### config.mk
export PLATFORM = ihp-sg13g2
export DESIGN_NAME = mtm_riscv_soc_timer
export DESIGN_NICKNAME = d
export VERILOG_FILES = /design/src/rtl/mtm_riscv_soc_timer.sv
export SDC_FILE = /design/constraint.sdc
export NUM_CORES = 1
export LEC_CHECK = 0
export ABC_AREA = 0
export BUFFER_PORTS_ARGS = -buffer_cell sg13g2_buf_2
export CAP_MARGIN = 25
export CORE_UTILIZATION = 30
export CTS_CLUSTER_SIZE = 4
export DETAILED_ROUTE_END_ITERATION = 8
export PLACE_DENSITY = 0.55
export SYNTH_ARGS = -nofsm -noshare
export SYNTH_HDL_FRONTEND = slang
export SYNTH_SLANG_ARGS = --single-unit
### constraint.sdc
create_clock -name clk -period 2.25 [get_ports clk]
set_clock_uncertainty 0.05 [all_clocks]
set_input_delay 0.3375 -clock clk [delete_from_list [all_inputs] [get_ports clk]]
set_output_delay 0.3375 -clock clk [all_outputs]
set_load 0.05 [all_outputs]
### src/rtl/mtm_riscv_soc_timer.sv
// Memory-mapped timer: prescaled free-running counter, compare match, level irq.
// Single-cycle bus slave, never stalls, one registered response per request.
module mtm_riscv_soc_timer #(
    parameter int CNT_WIDTH   = 32,
    parameter int PRESC_WIDTH = 8
) (
    input  logic        clk,
    input  logic        rst_n,
    input  logic        req,
    output logic        gnt,
    input  logic [31:0] addr,
    input  logic        we,
    input  logic [3:0]  be,
    input  logic [31:0] wdata,
    output logic        rvalid,
    output logic        err,
    output logic [31:0] rdata,
    output logic        irq
);

    logic                   en;
    logic                   irq_en;
    logic                   auto_clr;
    logic [PRESC_WIDTH-1:0] presc;
    logic [PRESC_WIDTH-1:0] presc_cnt;
    logic [CNT_WIDTH-1:0]   count;
    logic [CNT_WIDTH-1:0]   cmp;
    logic                   match;

    logic [11:0] off;
    logic        sel_ctrl;
    logic        sel_count;
    logic        sel_cmp;
    logic        sel_status;
    logic        bad;
    logic        wr;
    logic [31:0] wmask;
    logic [31:0] ctrl_val;
    logic [31:0] count_ext;
    logic [31:0] cmp_ext;
    logic [31:0] ctrl_wval;
    logic [31:0] count_wval;
    logic [31:0] cmp_wval;
    logic [31:0] rd_mux;
    logic        ctrl_wr;
    logic        count_wr;
    logic        cmp_wr;
    logic        match_clr;
    logic        presc_clr;
    logic        tick;
    logic        cmp_hit;
    logic        unused;

    assign gnt = req;

    assign off        = addr[11:0];
    assign sel_ctrl   = (off == 12'h000);
    assign sel_count  = (off == 12'h004);
    assign sel_cmp    = (off == 12'h008);
    assign sel_status = (off == 12'h00C);
    assign bad        = !(sel_ctrl || sel_count || sel_cmp || sel_status);

    assign wr    = req && we && !bad;
    assign wmask = {{8{be[3]}}, {8{be[2]}}, {8{be[1]}}, {8{be[0]}}};

    always_comb begin
        ctrl_val                  = '0;
        ctrl_val[0]               = en;
        ctrl_val[1]               = irq_en;
        ctrl_val[2]               = auto_clr;
        ctrl_val[8+:PRESC_WIDTH]  = presc;
    end

    assign count_ext = 32'(count);
    assign cmp_ext   = 32'(cmp);

    // Byte-merged write values; unmasked lanes keep the current contents.
    assign ctrl_wval  = (ctrl_val & ~wmask) | (wdata & wmask);
    assign count_wval = (count_ext & ~wmask) | (wdata & wmask);
    assign cmp_wval   = (cmp_ext & ~wmask) | (wdata & wmask);

    assign ctrl_wr   = wr && sel_ctrl;
    assign count_wr  = wr && sel_count;
    assign cmp_wr    = wr && sel_cmp;
    assign match_clr = wr && sel_status && be[0] && wdata[0];

    assign presc_clr = ctrl_wr &&
        ((ctrl_wval[8+:PRESC_WIDTH] != presc) || (en && !ctrl_wval[0]));

    assign tick    = en && (presc_cnt == presc);
    assign cmp_hit = (count == cmp);

    always_comb begin
        rd_mux = '0;
        case (off)
            12'h000: rd_mux = ctrl_val;
            12'h004: rd_mux = count_ext;
            12'h008: rd_mux = cmp_ext;
            12'h00C: rd_mux = {31'b0, match};
            default: rd_mux = '0;
        endcase
    end

    always_ff @(posedge clk or negedge rst_n) begin
        if (!rst_n) begin
            rvalid <= 1'b0;
            err    <= 1'b0;
            rdata  <= '0;
        end else begin
            rvalid <= req;
            err    <= req && bad;
            rdata  <= (req && !we && !bad) ? rd_mux : '0;
        end
    end

    always_ff @(posedge clk or negedge rst_n) begin
        if (!rst_n) begin
            en       <= 1'b0;
            irq_en   <= 1'b0;
            auto_clr <= 1'b0;
            presc    <= '0;
        end else if (ctrl_wr) begin
            en       <= ctrl_wval[0];
            irq_en   <= ctrl_wval[1];
            auto_clr <= ctrl_wval[2];
            presc    <= ctrl_wval[8+:PRESC_WIDTH];
        end
    end

    always_ff @(posedge clk or negedge rst_n) begin
        if (!rst_n) begin
            presc_cnt <= '0;
        end else if (!en || presc_clr || tick) begin
            presc_cnt <= '0;
        end else begin
            presc_cnt <= presc_cnt + PRESC_WIDTH'(1);
        end
    end

    // A bus write to COUNT overrides the tick update; MATCH still uses the old COUNT.
    always_ff @(posedge clk or negedge rst_n) begin
        if (!rst_n) begin
            count <= '0;
        end else if (count_wr) begin
            count <= count_wval[CNT_WIDTH-1:0];
        end else if (tick) begin
            count <= (cmp_hit && auto_clr) ? '0 : count + CNT_WIDTH'(1);
        end
    end

    always_ff @(posedge clk or negedge rst_n) begin
        if (!rst_n) begin
            cmp <= '0;
        end else if (cmp_wr) begin
            cmp <= cmp_wval[CNT_WIDTH-1:0];
        end
    end

    always_ff @(posedge clk or negedge rst_n) begin
        if (!rst_n) begin
            match <= 1'b0;
            irq   <= 1'b0;
        end else begin
            if (tick && cmp_hit) begin
                match <= 1'b1;
            end else if (match_clr) begin
                match <= 1'b0;
            end
            irq <= match && irq_en;
        end
    end

    assign unused = ^{addr[31:12], ctrl_wval, count_wval, cmp_wval};

endmodule

### ihp-sg13g2_excerpts/config.mk
# Excerpt of ihp-sg13g2/config.mk
# The design's config.mk overrides what is set with ?=.
export DONT_USE_CELLS += \
sg13g2_lgcp_1 \
sg13g2_sighold \
sg13g2_slgcp_1 \
sg13g2_dfrbp_2
export IO_PLACER_V ?= Metal2
export IO_PLACER_H ?= Metal3
export CORE_MARGIN ?= 17.5
export PLACE_DENSITY ?= 0.65
export MIN_ROUTING_LAYER    ?= Metal2
export MAX_ROUTING_LAYER    ?= Metal5
### ihp-sg13g2_excerpts/tech.lef
# Excerpt of ihp-sg13g2/lef/sg13g2_tech.lef
LAYER Metal2
  TYPE ROUTING ;
  DIRECTION VERTICAL ;
  PITCH 0.48 ;
  WIDTH 0.20 ;
END Metal2
LAYER Metal3
  TYPE ROUTING ;
  DIRECTION HORIZONTAL ;
  PITCH 0.42 ;
  WIDTH 0.20 ;
END Metal3
LAYER Metal4
  TYPE ROUTING ;
  DIRECTION VERTICAL ;
  PITCH 0.48 ;
  WIDTH 0.20 ;
END Metal4
LAYER Metal5
  TYPE ROUTING ;
  DIRECTION HORIZONTAL ;
  PITCH 0.42 ;
  WIDTH 0.20 ;
END Metal5
# Excerpt of ihp-sg13g2/lef/sg13g2_stdcell.lef
SITE CoreSite
  CLASS CORE ;
  SIZE 0.48 BY 3.78 ;
END CoreSite
### ihp-sg13g2_excerpts/setRC.tcl
# Excerpt of ihp-sg13g2/setRC.tcl
# Resistance in kohm and capacitance in pF, per um of wire. Final timing uses extracted values instead.
set_layer_rc -layer Metal2 -resistance 2.53519E-03 -capacitance 1.69121E-04
set_layer_rc -layer Metal3 -resistance 1.54329E-03 -capacitance 1.82832E-04
set_layer_rc -layer Metal4 -resistance 6.31424E-04 -capacitance 1.66454E-04
set_layer_rc -layer Metal5 -resistance 6.84051E-04 -capacitance 8.57431E-05
set_wire_rc -signal -resistance 2.07259E-03 -capacitance 1.73072E-04
set_wire_rc -clock -resistance 2.48603E-03 -capacitance 1.44812E-04
### ihp-sg13g2_excerpts/cells.lib
/* Parts of the Liberty data used for synthesis and timing (excerpt, values as in the source). It
   holds, for a selection of cell families, the type with the most total area after synthesis (run
   1). Some cells of the worst setup path after layout (run 1) are included. Delay tables are given
   for some arcs of that path. Other cells, attributes and tables are omitted. */
/* ihp-sg13g2/lib/sg13g2_stdcell_typ_1p20V_25C.lib */
library (sg13g2_stdcell_typ_1p20V_25C) {
  delay_model : table_lookup;
  capacitive_load_unit (1,pf);
  leakage_power_unit : "1pW";
  time_unit : "1ns";
  voltage_unit : "1V";
  input_threshold_pct_fall : 50;
  input_threshold_pct_rise : 50;
  nom_temperature : 25;
  nom_voltage : 1.2;
  output_threshold_pct_fall : 50;
  output_threshold_pct_rise : 50;
  slew_lower_threshold_pct_fall : 20;
  slew_lower_threshold_pct_rise : 20;
  slew_upper_threshold_pct_fall : 80;
  slew_upper_threshold_pct_rise : 80;
  operating_conditions (sg13g2_stdcell_typ_1p20V_25C) {
    process : 1;
    temperature : 25;
    voltage : 1.2;
  }
  lu_table_template (TIMING_DELAY_7x7ds1) {
    variable_1 : input_net_transition;
    variable_2 : total_output_net_capacitance;
  }
  cell (sg13g2_a22oi_1) {
    area : 10.8486;
    cell_leakage_power : 138.865;
    pin (Y) {
      direction : "output";
      function : "!((A1*A2)+(B1*B2))";
      max_capacitance : 0.3;
    }
    pin (A1) {
      direction : "input";
      capacitance : 0.00310361;
      rise_capacitance : 0.00308057;
      fall_capacitance : 0.00312665;
    }
    pin (A2) {
      direction : "input";
      capacitance : 0.00309569;
      rise_capacitance : 0.00314706;
      fall_capacitance : 0.00304433;
    }
    pin (B1) {
      direction : "input";
      capacitance : 0.00303787;
      rise_capacitance : 0.00317505;
      fall_capacitance : 0.0029007;
    }
    pin (B2) {
      direction : "input";
      capacitance : 0.00301539;
      rise_capacitance : 0.00307879;
      fall_capacitance : 0.002952;
    }
  }
  cell (sg13g2_dfrbpq_1) {
    area : 48.9888;
    cell_leakage_power : 510.516;
    pin (Q) {
      direction : "output";
      function : "IQ";
      max_capacitance : 0.3;
    }
    pin (CLK) {
      direction : "input";
      capacitance : 0.00276968;
      rise_capacitance : 0.00296935;
      fall_capacitance : 0.00253673;
    }
    pin (D) {
      direction : "input";
      capacitance : 0.00141962;
      rise_capacitance : 0.00140953;
      fall_capacitance : 0.00142972;
    }
    pin (RESET_B) {
      direction : "input";
      capacitance : 0.00508666;
      rise_capacitance : 0.00509659;
      fall_capacitance : 0.00507838;
    }
    ff (IQ,IQN) {
      clear : "RESET_B'";
      clocked_on : "CLK";
      next_state : "D";
    }
  }
  cell (sg13g2_mux2_1) {
    area : 18.144;
    cell_leakage_power : 246.339;
    pin (X) {
      direction : "output";
      function : "(!S*A0)+(S*A1)";
      max_capacitance : 0.3;
    }
    pin (A0) {
      direction : "input";
      capacitance : 0.00278055;
      rise_capacitance : 0.00282301;
      fall_capacitance : 0.00273808;
    }
    pin (A1) {
      direction : "input";
      capacitance : 0.00288461;
      rise_capacitance : 0.0029269;
      fall_capacitance : 0.00284232;
    }
    pin (S) {
      direction : "input";
      capacitance : 0.00505031;
      rise_capacitance : 0.00509659;
      fall_capacitance : 0.00500403;
    }
  }
  cell (sg13g2_nand3_1) {
    area : 9.072;
    cell_leakage_power : 87.1848;
    pin (Y) {
      direction : "output";
      function : "!(A*B*C)";
      max_capacitance : 0.3;
    }
    pin (A) {
      direction : "input";
      capacitance : 0.00287977;
      rise_capacitance : 0.00291574;
      fall_capacitance : 0.0028438;
    }
    pin (B) {
      direction : "input";
      capacitance : 0.00300949;
      rise_capacitance : 0.00311491;
      fall_capacitance : 0.00290407;
    }
    pin (C) {
      direction : "input";
      capacitance : 0.00297917;
      rise_capacitance : 0.00310025;
      fall_capacitance : 0.00285809;
    }
  }
  cell (sg13g2_nand4_1) {
    area : 10.8864;
    pin (Y) {
      direction : "output";
      function : "!(A*B*C*D)";
      max_capacitance : 0.3;
      timing () {
        related_pin : "C";
        timing_sense : negative_unate;
        timing_type : combinational;
        cell_fall (TIMING_DELAY_7x7ds1) {
          index_1 ("0.0186, 0.0966, 0.174, 0.3294, 0.6408, 1.263, 2.5074");
          index_2 ("0.001, 0.0234, 0.039, 0.0648, 0.108, 0.18, 0.3");
          values ( \
            "0.0791897, 0.257114, 0.379621, 0.581898, 0.920276, 1.48483, 2.42468", \
            "0.10484, 0.287102, 0.410026, 0.612881, 0.951772, 1.51633, 2.45636", \
            "0.122763, 0.31317, 0.436788, 0.639716, 0.978718, 1.5433, 2.48382", \
            "0.149237, 0.359991, 0.487556, 0.692292, 1.03187, 1.59691, 2.53813", \
            "0.184844, 0.43981, 0.57861, 0.793643, 1.13878, 1.70466, 2.64554", \
            "0.231357, 0.56474, 0.728882, 0.968928, 1.3381, 1.91894, 2.86522", \
            "0.305536, 0.750595, 0.96008, 1.24848, 1.67121, 2.30329, 3.28792" \
          );
        }
      }
    }
    pin (A) {
      direction : "input";
      capacitance : 0.00287103;
      rise_capacitance : 0.00290247;
      fall_capacitance : 0.00283958;
    }
    pin (B) {
      direction : "input";
      capacitance : 0.00301034;
      rise_capacitance : 0.00310698;
      fall_capacitance : 0.00291369;
    }
    pin (C) {
      direction : "input";
      capacitance : 0.00302907;
      rise_capacitance : 0.00313842;
      fall_capacitance : 0.00291972;
    }
    pin (D) {
      direction : "input";
      capacitance : 0.00299934;
      rise_capacitance : 0.00312127;
      fall_capacitance : 0.00287742;
    }
  }
  cell (sg13g2_or3_1) {
    area : 12.7008;
    pin (X) {
      direction : "output";
      function : "(A+B+C)";
      max_capacitance : 0.3;
      timing () {
        related_pin : "B";
        timing_sense : positive_unate;
        timing_type : combinational;
        cell_fall (TIMING_DELAY_7x7ds1) {
          index_1 ("0.0186, 0.0966, 0.174, 0.3294, 0.6408, 1.263, 2.5074");
          index_2 ("0.001, 0.0234, 0.039, 0.0648, 0.108, 0.18, 0.3");
          values ( \
            "0.128107, 0.203094, 0.240933, 0.300179, 0.396809, 0.556906, 0.823261", \
            "0.156272, 0.231527, 0.269774, 0.328907, 0.425563, 0.585704, 0.852069", \
            "0.177169, 0.254006, 0.292505, 0.351961, 0.448708, 0.608977, 0.87564", \
            "0.209146, 0.28931, 0.328312, 0.388304, 0.485781, 0.645965, 0.91237", \
            "0.253286, 0.340232, 0.380473, 0.440705, 0.538595, 0.699444, 0.966367", \
            "0.31122, 0.411361, 0.453286, 0.516435, 0.613602, 0.774322, 1.04102", \
            "0.38955, 0.50993, 0.557556, 0.623937, 0.725409, 0.886033, 1.15326" \
          );
        }
      }
    }
    pin (A) {
      direction : "input";
      capacitance : 0.00259423;
      rise_capacitance : 0.00260481;
      fall_capacitance : 0.00258366;
    }
    pin (B) {
      direction : "input";
      capacitance : 0.00252763;
      rise_capacitance : 0.00256438;
      fall_capacitance : 0.00249088;
    }
    pin (C) {
      direction : "input";
      capacitance : 0.00240308;
      rise_capacitance : 0.00249939;
      fall_capacitance : 0.00230678;
    }
  }
  cell (sg13g2_xor2_1) {
    area : 14.5152;
    cell_leakage_power : 184.817;
    pin (X) {
      direction : "output";
      function : "(A^B)";
      max_capacitance : 0.3;
    }
    pin (A) {
      direction : "input";
      capacitance : 0.00574527;
      rise_capacitance : 0.00581365;
      fall_capacitance : 0.00567688;
    }
    pin (B) {
      direction : "input";
      capacitance : 0.00513561;
      rise_capacitance : 0.00521677;
      fall_capacitance : 0.00505445;
    }
  }
}
# Use of the excerpt's cells after synthesis (run 1)
[synth_cells_by_type] lib_cell="dfrbpq_1" n=119 area_um2=5829.7
[synth_cells_by_type] lib_cell="mux2_1" n=56 area_um2=1016.1
[synth_cells_by_type] lib_cell="xor2_1" n=39 area_um2=566.1
[synth_cells_by_type] lib_cell="a22oi_1" n=49 area_um2=531.6
[synth_cells_by_type] lib_cell="nand3_1" n=57 area_um2=517.1
[synth_cells_by_type] lib_cell="nand4_1" n=36 area_um2=391.9
[synth_cells_by_type] lib_cell="or3_1" n=3 area_um2=38.1
[synth_cells_by_type] lib_cell="other types (27)" n=347 area_um2=3382.0
[synth_cells_by_type] lib_cell="all cells" n=706 area_um2=12272.6

# Cell delays on the worst setup path of the routed design (run 1)
# Loads are pin plus wire capacitance. Wire resistance can move a delay away from a plain table lookup.
[layout_path_start] path_type="register to register" launch_clock_arrival_ns=0.3681
[layout_arcs] lib_cell="dfrbpq_1" pins="CLK to Q" edges="rise to rise" input_wire_delay_ns=0.0000 input_transition_ns=0.0252 fanout=8 load_pF=0.0409 arc_delay_ns=0.2730
[layout_arcs] lib_cell="xor2_1" pins="A to X" edges="rise to fall" input_wire_delay_ns=0.0002 input_transition_ns=0.1708 fanout=1 load_pF=0.0107 arc_delay_ns=0.1416
[layout_arcs] lib_cell="nor4_1" pins="A to Y" edges="fall to rise" input_wire_delay_ns=0.0002 input_transition_ns=0.0936 fanout=1 load_pF=0.0084 arc_delay_ns=0.2284
[layout_arcs] lib_cell="nand4_1" pins="C to Y" edges="rise to fall" input_wire_delay_ns=0.0001 input_transition_ns=0.2040 fanout=2 load_pF=0.0174 arc_delay_ns=0.2698
[layout_arcs] lib_cell="or3_1" pins="B to X" edges="fall to fall" input_wire_delay_ns=0.0005 input_transition_ns=0.2275 fanout=8 load_pF=0.0510 arc_delay_ns=0.3320
[layout_arcs] lib_cell="buf_2" pins="A to X" edges="fall to fall" input_wire_delay_ns=0.0005 input_transition_ns=0.1736 fanout=7 load_pF=0.0317 arc_delay_ns=0.1638
[layout_arcs] lib_cell="buf_1" pins="A to X" edges="fall to fall" input_wire_delay_ns=0.0011 input_transition_ns=0.0641 fanout=4 load_pF=0.0208 arc_delay_ns=0.1212
[layout_arcs] lib_cell="o21ai_1" pins="B1 to Y" edges="fall to rise" input_wire_delay_ns=0.0002 input_transition_ns=0.0729 fanout=1 load_pF=0.0061 arc_delay_ns=0.0635
[layout_arcs] lib_cell="nand3_1" pins="B to Y" edges="rise to fall" input_wire_delay_ns=0.0001 input_transition_ns=0.0974 fanout=1 load_pF=0.0027 arc_delay_ns=0.0904
[layout_path_end] arrival_ns=2.0547 required_ns=2.4426 path_slack_ns=0.3879

==> impl_metrics.csv, run 1 <==
group,metric,value,unit
placed_design,io_buffers,87,
outcome,run_status,"complete, but fails checks",
sta,finalCriticalPeriod,1.86,ns
layout,post-route-cell-area,14400,sq um
yosys,syn_avg_cell_area,17.4,sq um
clock_network,cts_resized,0,
global_route,grt_max_degree,17,
critical_path,crit_type,"reg2reg",
detailed_routing,drtPass1Iterations,4,
power,finalPower,5.92,mW
placed_design,pre_cts_ws,0.292,ns
critical_path,start_kind,"flip-flop",
clock_network,cts.sinks,119,
die,start_util,0.304,
clock_network,cts_max_level,5,
yosys,netlist_instances,706,
die,num_rows,53,
die,io_pins,108,
yosys,yosysTopAreaCell,"dfrbpq_1",
detailed_routing,vias,5630,
critical_path,arrival,2.05,ns
detailed_routing,wirelength,28600,um
die,die-height,237,um
yosys,synth_top_area_share,0.475,
clock_network,cts_buffers,49,
sta,slew_violations,0,
worst_hold_path,hold_path.class,"in2reg",
detailed_routing,drtIter0Drc,253,
yosys,synth_cell_type_count,34,
sta,tns,0,ns
detailed_routing,avgViaCountPerCell,6.61,
sta,setup_viol,0,
global_route,grt_pass1_wl,42600,um
layout,drive_above_1_share,0.176,
global_route,grt_usage,0.0677,
yosys,ys_ff_latch,119,
yosys,netlist_area,12300,sq um
placed_design,dpl_cell_area,12800,sq um
clock_network,cts_hold_buffers,0,
sta,fanout_violations,1,
critical_path,regToRegSetupSlack,0.39,ns
clock_network,ctsLongestPathBuffers,3,
clock_network,clk_pin_slew_worst_paths,0.03,ns
yosys,synth.net_count,778,
layout,final_common_cell,"dfrbpq_1",
sta,rsz0062_at_grt,"false",
clock_network,cts_tree,"built",
layout,area_growth,17.3,%
yosys,ys_seq_area_frac,0.475,
critical_path,cp_max_fo,8,
die,tapCellCount,0,
placed_design,routabilityCongestion,0.469,
run,cap_violations,0,
clock_network,cts_setup_buffers,0,
yosys,synthTopCellsByArea,"dfrbpq_1 (48%), mux2_1 (8.3%), xor2_1 (4.6%)",
yosys,synthFlopType,"dfrbpq_1",
global_route,grt_pass1_vias,5983,
die,core,40400,sq um
critical_path,worstPathRequired,2.44,ns
layout,layout_common_cells,"dfrbpq_1 (119), buf_2 (91), buf_1 (69)",
critical_path,crit_path_end_kind,"flip-flop",
power,p_leak,1700,nW
power,power_density,411,nW/um^2
detailed_routing,ant_nets,0,
clock_network,clk_latency,0.37,ns
sta,slew_headroom,0.864,
outcome,failed_checks,"fanout limit",
detailed_routing,drc_errors,0,
sta,hold_viol,0,
die,dieArea,56300,sq um
layout,final_net_count,917,
layout,n_antenna_cell,0,
power,peakVddDrop,7.15,mV
layout,fill_cells,2604,
placed_design,place_hpwl,21800,um
sta,post-route-period-util,0.828,
sta,setup_ws,0.388,ns
clock_network,cts-root-buf,"buf_8",
global_route,gr-total-overflow,0,
die,die_w,237,um
detailed_routing,routedWlPerCell,33.5,um
global_route,antenna_found_initial,0,
sta,max_freq,537,MHz
sta,worst_pin_slew,0.340,ns
yosys,yosys_warnings,1,
stage by stage:
stage	hold WS [ns]	cells	utilization
after detailed placement	0.241	794	0.318
after floorplan	0.215	706	-
after global routing	0.0336	852	0.357
after global placement	0.234	794	0.318
after CTS	0.0343	852	0.357
final	0.0590	852	0.357
layout make-up:
cell class / count / area (sq um) / area share
clock buffer: 49 / 1500 / 0.104
clock inverter: 9 / 49.0 / 0.00340
inverter: 19 / 103 / 0.00718
multi-input combinational: 496 / 5590 / 0.388
sequential: 119 / 5830 / 0.405
timing repair buffer: 160 / 1330 / 0.0921
path summary, 6_finish.rpt:
check / start / end / cells after the start
worst max-delay path: count[8]$_DFFE_PN0P_ / count[1]$_DFFE_PN0P_ / 8
worst min-delay path: req / rvalid$_DFF_PN0_ / 1
worst max register to register: count[8]$_DFFE_PN0P_ / count[1]$_DFFE_PN0P_ / 8
worst min register to register: irq_en$_DFFE_PN0P_ / irq$_DFF_PN0_ / 1
max in group asynchronous: rst_n / rdata[9]$_DFF_PN0_ / 4
min in group asynchronous: rst_n / cmp[28]$_DFFE_PN0P_ / 2
critical path, cell delays in order, from the launching register on:
cell and delay, ns:
dfrbpq_1 0.27, xor2_1 0.14, nor4_1 0.23, nand4_1 0.27, or3_1 0.33, buf_2 0.16
buf_1 0.12, o21ai_1 0.06, nand3_1 0.09
cell families after synthesis:
| group | after synthesis | synth area share |
|---|---|---|
| AOI/OAI and AO/OA | 88 | 0.0744 |
| xor gates and xnor gates | 58 | 0.0686 |
| buffers and inverters | 91 | 0.0698 |
| DFF | 119 | 0.475 |
| muxes | 57 | 0.0859 |
| and+or+nand+nor | 293 | 0.226 |
cells in the mapped netlist, types with 21 or more instances:
cell      instances
nand4_1          36
dfrbpq_1        119
nor2_1           56
buf_1            24
mux2_1           56
xor2_1           39
a22oi_1          49
buf_2            30
nand2_1          42
nand3_1          57
nor4_1           21
o21ai_1          25
metal layers:
metal	global-route usage	wire length, um	vias up
Metal1	-	-	2893
Metal2	0.159	14300	2621
Metal5	0	35	-
Metal4	0.00170	1060	2
Metal3	0.114	13200	114
sequential cells by signal, indices dropped and copies added (netlist names):
register   cells
auto_clr       1
cmp           32
count         32
en             1
err            1
irq            1
irq_en         1
match          1
presc          8
presc_cnt      8
rdata         32
rvalid         1
where the power goes:
group	total, mW	internal (mW)	switching, mW
registers	2.84	2.83	0.00293
clock network	2.96	2.12	0.842
logic	0.127	0.0463	0.0802
total	5.92	4.99	0.925
No activity file was read; power rests on OpenSTA's default activity.
==> run 2: changes to the inputs <==
Clock period 2.25 ns to 1.8 ns, I/O delays scaled along.
==> run 2 against run 1 <==
  * Highest routed layer is now Metal4
  * Largest power group unchanged
  * Wire length rose by 1.7%
  * Power rose by 25%
  * Clock power rose by 25%
  * Sequential cell count did not move
  * Die area did not move
  * Worst hold slack got worse by 0.0073 ns
  * Count of clock-buffer cells in the layout did not move
  * The flow still finishes with violations (fanout limit)
  * Via count rose by 2.1%
==> impl_metrics.csv, run 2 (synthesis results as in run 1) <==
group,metric,value,unit
outcome,run_status,"complete, but fails checks",
outcome,failed_checks,"fanout limit",
power,finalPower,7.41,mW
critical_path,start_kind,"flip-flop",
placed_design,routabilityCongestion,0.469,
sta,max_freq,610,MHz
global_route,grt_max_degree,17,
critical_path,path_cells,"xor2_1, nor4_1, nand4_1, or3_1, buf_4, buf_2, nand4_1, nand3_1",
die,start_util,0.304,
clock_network,clk_latency,0.37,ns
sta,slew_headroom,0.864,
power,switchingPower,1.16,mW
sta,fanout_violations,1,
detailed_routing,wl_metal3,13400,um
layout,final_common_cell,"dfrbpq_1",
layout,n_antenna_cell,0,
placed_design,dp_cells,836,
power,switching_share,0.157,
sta,post-route-period-util,0.910,
critical_path,critPathMostFrequentCell,"nand4_1",
clock_network,ctsLongestPathBuffers,3,
layout,layout_common_cells,"dfrbpq_1 (119), buf_2 (104), buf_1 (91)",
detailed_routing,wirelength,29000,um
layout,final_net_count,962,
sta,setup_viol,0,
power,internal_power,6.25,mW
sta,finalCriticalPeriod,1.64,ns
detailed_routing,vias,5751,
detailed_routing,wl_metal4,951,um
critical_path,crit_path_end_kind,"flip-flop",
global_route,gr-total-overflow,0,
global_route,grt_pass1_wl,43700,um
critical_path,crit_type,"reg2reg",
clock_network,cts_buffers,49,
layout,area_growth,21.1,%
power,comb_power_share,0.023,
clock_network,cts_tree,"built",
clock_network,cts_max_level,5,
clock_network,cts_setup_buffers,0,
power,power_density,499,nW/um^2
global_route,grt_pass1_vias,6104,
power,p_leak,1680,nW
power,seq_power_share,0.478,
sta,hold_ws,0.0517,ns
die,die_w,237,um
run,cap_violations,0,
worst_hold_path,hold_path.class,"in2reg",
critical_path,cpMaxStageDelayCell,"nand4_1",
layout,drive_above_1_share,0.191,
die,num_rows,53,
detailed_routing,drt-metal2-wl,14700,um
critical_path,cp_max_fo,8,
die,core,40400,sq um
critical_path,arrival,1.83,ns
clock_network,clk_pin_slew_worst_paths,0.03,ns
layout,fin_cells,897,
detailed_routing,drtIter0Drc,269,
critical_path,crit_path_max_incr_delay,0.26,ns
global_route,grtUsagemetal4,0.00263,
clock_network,cts-root-buf,"buf_8",
global_route,busiest_layer,"Metal2",
detailed_routing,drc_errors,0,
power,pwr-share-clk,0.499,
die,tapCellCount,0,
sta,tns,0,ns
power,peakVddDrop,10.1,mV
placed_design,io_buffers,87,
detailed_routing,routedWlPerCell,32.4,um
global_route,antenna_found_initial,0,
layout,top_regs,"cmp x32, count x32, rdata x32",
global_route,grt_util_metal2,0.162,
sta,hold_viol,0,
global_route,gr-usage-metal3,0.115,
sta,slew_violations,0,
critical_path,worstPathRequired,1.99,ns
die,dieArea,56300,sq um
sta,rsz0062_at_grt,"false",
detailed_routing,avgViaCountPerCell,6.41,
detailed_routing,ant_nets,0,
die,die-height,237,um
die,io_pins,108,
sta,worst_pin_slew,0.341,ns
global_route,grt_usage,0.0689,
detailed_routing,drtPass1Iterations,4,
placed_design,place_hpwl,22600,um
layout,final_util,0.368,
clock_network,cts.sinks,119,
[run 2: cell count changes in the layout (fill, tap and decap cells not counted), sizes merged]
cell         delta
dlygate4sd3     +3
buf            +42
[run 2: area by class of cell]
type,instances,area (sq um)
fill,2597,25500
sequential,119,5830
multi-input combinational,496,5600
timing repair buffer,205,1780
clock buffer,49,1500
inverter,19,103
clock inverter,9,49.0
[run 2: final timing paths]
check	startpoint	to	slack [ns]	depth (start not counted)
setup / recovery	count[0]$_DFFE_PN0P_	count[21]$_DFFE_PN0P_	0.16	8
hold / removal	wdata[28]	count[28]$_DFFE_PN0P_	0.05	3
setup reg to reg	count[0]$_DFFE_PN0P_	count[21]$_DFFE_PN0P_	0.16	8
hold reg to reg	irq_en$_DFFE_PN0P_	irq$_DFF_PN0_	0.23	1
max in group asynchronous	rst_n	presc_cnt[6]$_DFF_PN0_	1.03	4
min in group asynchronous	rst_n	rdata[31]$_DFF_PN0_	0.06	1
[run 2: metrics by stage]
stage                     area [sq um]  setup slack [ns]
after global routing             14900            0.0400
after CTS                        14800             0.151
after floorplan                  12300             0.339
after global placement           13300            0.0227
final                            14900             0.162
after detailed placement         13300            0.0140
[run 2: timing repair]
| action | in CTS | in global routing |
|---|---|---|
| gates resized for setup | 0 | 1 |
| hold buffers | 1 | 2 |
| endpoints found under the setup margin | 0 | 2 |
| hold endpoints to repair | 1 | 2 |
[run 2: worst max-delay path, delay by kind of cell (launching register included)]
| kind | cells | cell delay (ns) |
|---|---|---|
| buffers and inverters | 2 | 0.23 |
| DFF | 1 | 0.24 |
| and+or+nand+nor | 5 | 0.86 |
| xor gates and xnor gates | 1 | 0.13 |
[run 2: routing by layer]
layer | up-vias | part of all wire
Metal3 | 110 | 0.46
Metal2 | 2658 | 0.51
Metal5 | - | 0
Metal4 | 0 | 0.033
Metal1 | 2983 | -
[run 2: power groups by stage]
stage                     Combinational (mW)  Clock [mW]  Sequential, mW
after floorplan                       0.0452           0            3.58
after global placement                 0.165           0            3.57
after detailed placement               0.165           0            3.57
after CTS                              0.167        3.74            3.54
after global routing                   0.184        3.88            3.54
final                                  0.167        3.70            3.54
==> run 3: changes to the inputs <==
Clock period 1.8 ns to 1.9 ns, I/O delays scaled along.
==> run 3 against run 2 <==
  * The flow still finishes with violations (fanout limit)
  * Sequential cell count did not move
  * Sequential share of layout area up 0.55 points
  * Via count decreased by 0.66%
  * Final cell count shrank 1.8%
  * Largest cell class unchanged
  * Maximum frequency shrank 3.1%
  * Worst hold slack improved by 0.0074 ns
  * Critical path depth down 1
  * Global-route usage down 0.076 points
  * Count of clock-buffer cells in the layout unchanged
  * Final area shrank 1.4%
  * Combinational power down 9.6%
  * Critical path type unchanged
  * Clock power is 5.4% lower
==> impl_metrics.csv, run 3 (synthesis results as in run 1) <==
group,metric,value,unit
outcome,run_status,"complete, but fails checks",
outcome,failed_checks,"fanout limit",
clock_network,clk_pin_slew_worst_paths,0.02,ns
critical_path,worstPathRequired,2.09,ns
global_route,grt_usage,0.0682,
layout,post-route-cell-area,14700,sq um
power,power_density,478,nW/um^2
sta,finalCriticalPeriod,1.69,ns
sta,fanout_violations,1,
clock_network,ctsLongestPathBuffers,3,
layout,fill_cells,2615,
clock_network,cts-root-buf,"buf_8",
sta,slew_violations,0,
detailed_routing,drc_errors,0,
critical_path,critPathMostFrequentCell,"nand4_1",
sta,max_freq,591,MHz
global_route,antenna_found_initial,0,
critical_path,path_cells,"xnor2_1, nand4_1, or3_1, nor2_2, buf_1, nand4_1, nand3_1",
sta,hold_viol,0,
detailed_routing,routedWlPerCell,32.5,um
layout,layout_common_cells,"dfrbpq_1 (119), buf_2 (99), buf_1 (87)",
power,p_leak,1690,nW
placed_design,place_hpwl,22000,um
sta,post-route-period-util,0.890,
detailed_routing,ant_nets,0,
die,start_util,0.304,
sta,setup_viol,0,
clock_network,cts_setup_buffers,0,
layout,area_growth,19.4,%
detailed_routing,wl_metal3,13100,um
detailed_routing,wirelength,28600,um
global_route,grt_pass1_vias,6020,
layout,multi_input_area,5590,sq um
layout,n_antenna_cell,0,
worst_hold_path,hold_path.class,"in2reg",
clock_network,cts_max_level,5,
power,peakVddDrop,9.55,mV
die,tapCellCount,0,
placed_design,routabilityCongestion,0.472,
critical_path,cp_max_fo,7,
detailed_routing,vias,5713,
clock_network,cts_buffers,49,
critical_path,arrival,1.88,ns
die,die_w,237,um
sta,slew_headroom,0.849,
global_route,gr-total-overflow,0,
detailed_routing,drtIter0Drc,306,
die,io_pins,108,
detailed_routing,avgViaCountPerCell,6.48,
detailed_routing,drtPass1Iterations,4,
global_route,grt_pass1_wl,43200,um
die,dieArea,56300,sq um
die,num_rows,53,
sta,rsz0062_at_grt,"false",
layout,top_regs,"cmp x32, count x32, rdata x32",
sta,setup_ws,0.209,ns
placed_design,dpl_cell_area,13100,sq um
critical_path,cpMaxStageDelayCell,"nand4_1",
sta,tns,0,ns
detailed_routing,drt-metal2-wl,14900,um
critical_path,crit_path_end_kind,"flip-flop",
placed_design,pre_cts_ws,0.115,ns
sta,worst_pin_slew,0.379,ns
global_route,grt_max_degree,17,
critical_path,start_kind,"flip-flop",
layout,final_common_cell,"dfrbpq_1",
layout,final_net_count,946,
clock_network,cts_tree,"built",
layout,seqCellArea,5830,sq um
die,die-height,237,um
die,core,40400,sq um
critical_path,crit_type,"reg2reg",
critical_path,crit_path_max_incr_delay,0.28,ns
run,cap_violations,0,
clock_network,cts.sinks,119,
detailed_routing,wl_metal4,576,um
clock_network,clk_latency,0.37,ns
layout,drive_above_1_share,0.182,
placed_design,io_buffers,87,
sta,hold_ws,0.0591,ns
run 3: worst paths after layout:
path	startpoint	to	slack [ns]	depth (start not counted)
worst max-delay path	presc[1]$_DFFE_PN0P_	count[21]$_DFFE_PN0P_	0.21	7
worst min-delay path	wdata[28]	count[28]$_DFFE_PN0P_	0.06	3
worst max register to register	presc[1]$_DFFE_PN0P_	count[21]$_DFFE_PN0P_	0.21	7
worst min register to register	irq_en$_DFFE_PN0P_	irq$_DFF_PN0_	0.24	1
max in group asynchronous	rst_n	presc_cnt[2]$_DFF_PN0_	1.12	3
min in group asynchronous	rst_n	rdata[28]$_DFF_PN0_	0.27	2
run 3: stage by stage:
| stage | total power, mW | utilization | std cells |
|---|---|---|---|
| 4_1_cts | 7.03 | 0.363 | 881 |
| 2_1_floorplan | 3.43 | - | 706 |
| 3_3_place_gp | 3.54 | 0.324 | 822 |
| 6_report | 7.01 | 0.363 | 881 |
| 5_1_grt | 7.19 | 0.363 | 881 |
| 3_5_place_dp | 3.54 | 0.324 | 822 |
run 3: where the power goes:
group	switching [mW]	internal (mW)
registers	0.00338	3.36
clock network	0.991	2.50
logic	0.0947	0.0567
total	1.09	5.92
run 3: area by class of cell:
cell class	instances	area share
Clock buffer	49	0.103
Clock inverter	9	0.00334
Inverter	19	0.00706
Multi-Input combinational cell	496	0.381
Sequential cell	119	0.398
Timing Repair Buffer	189	0.108
run 3: critical path, delay by kind of cell, from the launching register on:
kind	cells	cell delay [ns]
XOR/XNOR	1	0.12
buffers and inverters	1	0.20
flip-flops	1	0.23
AND/OR/NAND/NOR	5	0.97
run 3: routing by layer:
metal,GRT usage,share of wire
Metal3,0.113,0.46
Metal2,0.163,0.52
Metal5,0,0
Metal4,0.00100,0.020
run 3: what timing repair did:
item | 4_1_cts | 5_1_grt
hold buffers | 1 | 0
endpoints found under the hold margin | 1 | 0
resized for setup | 0 | 0
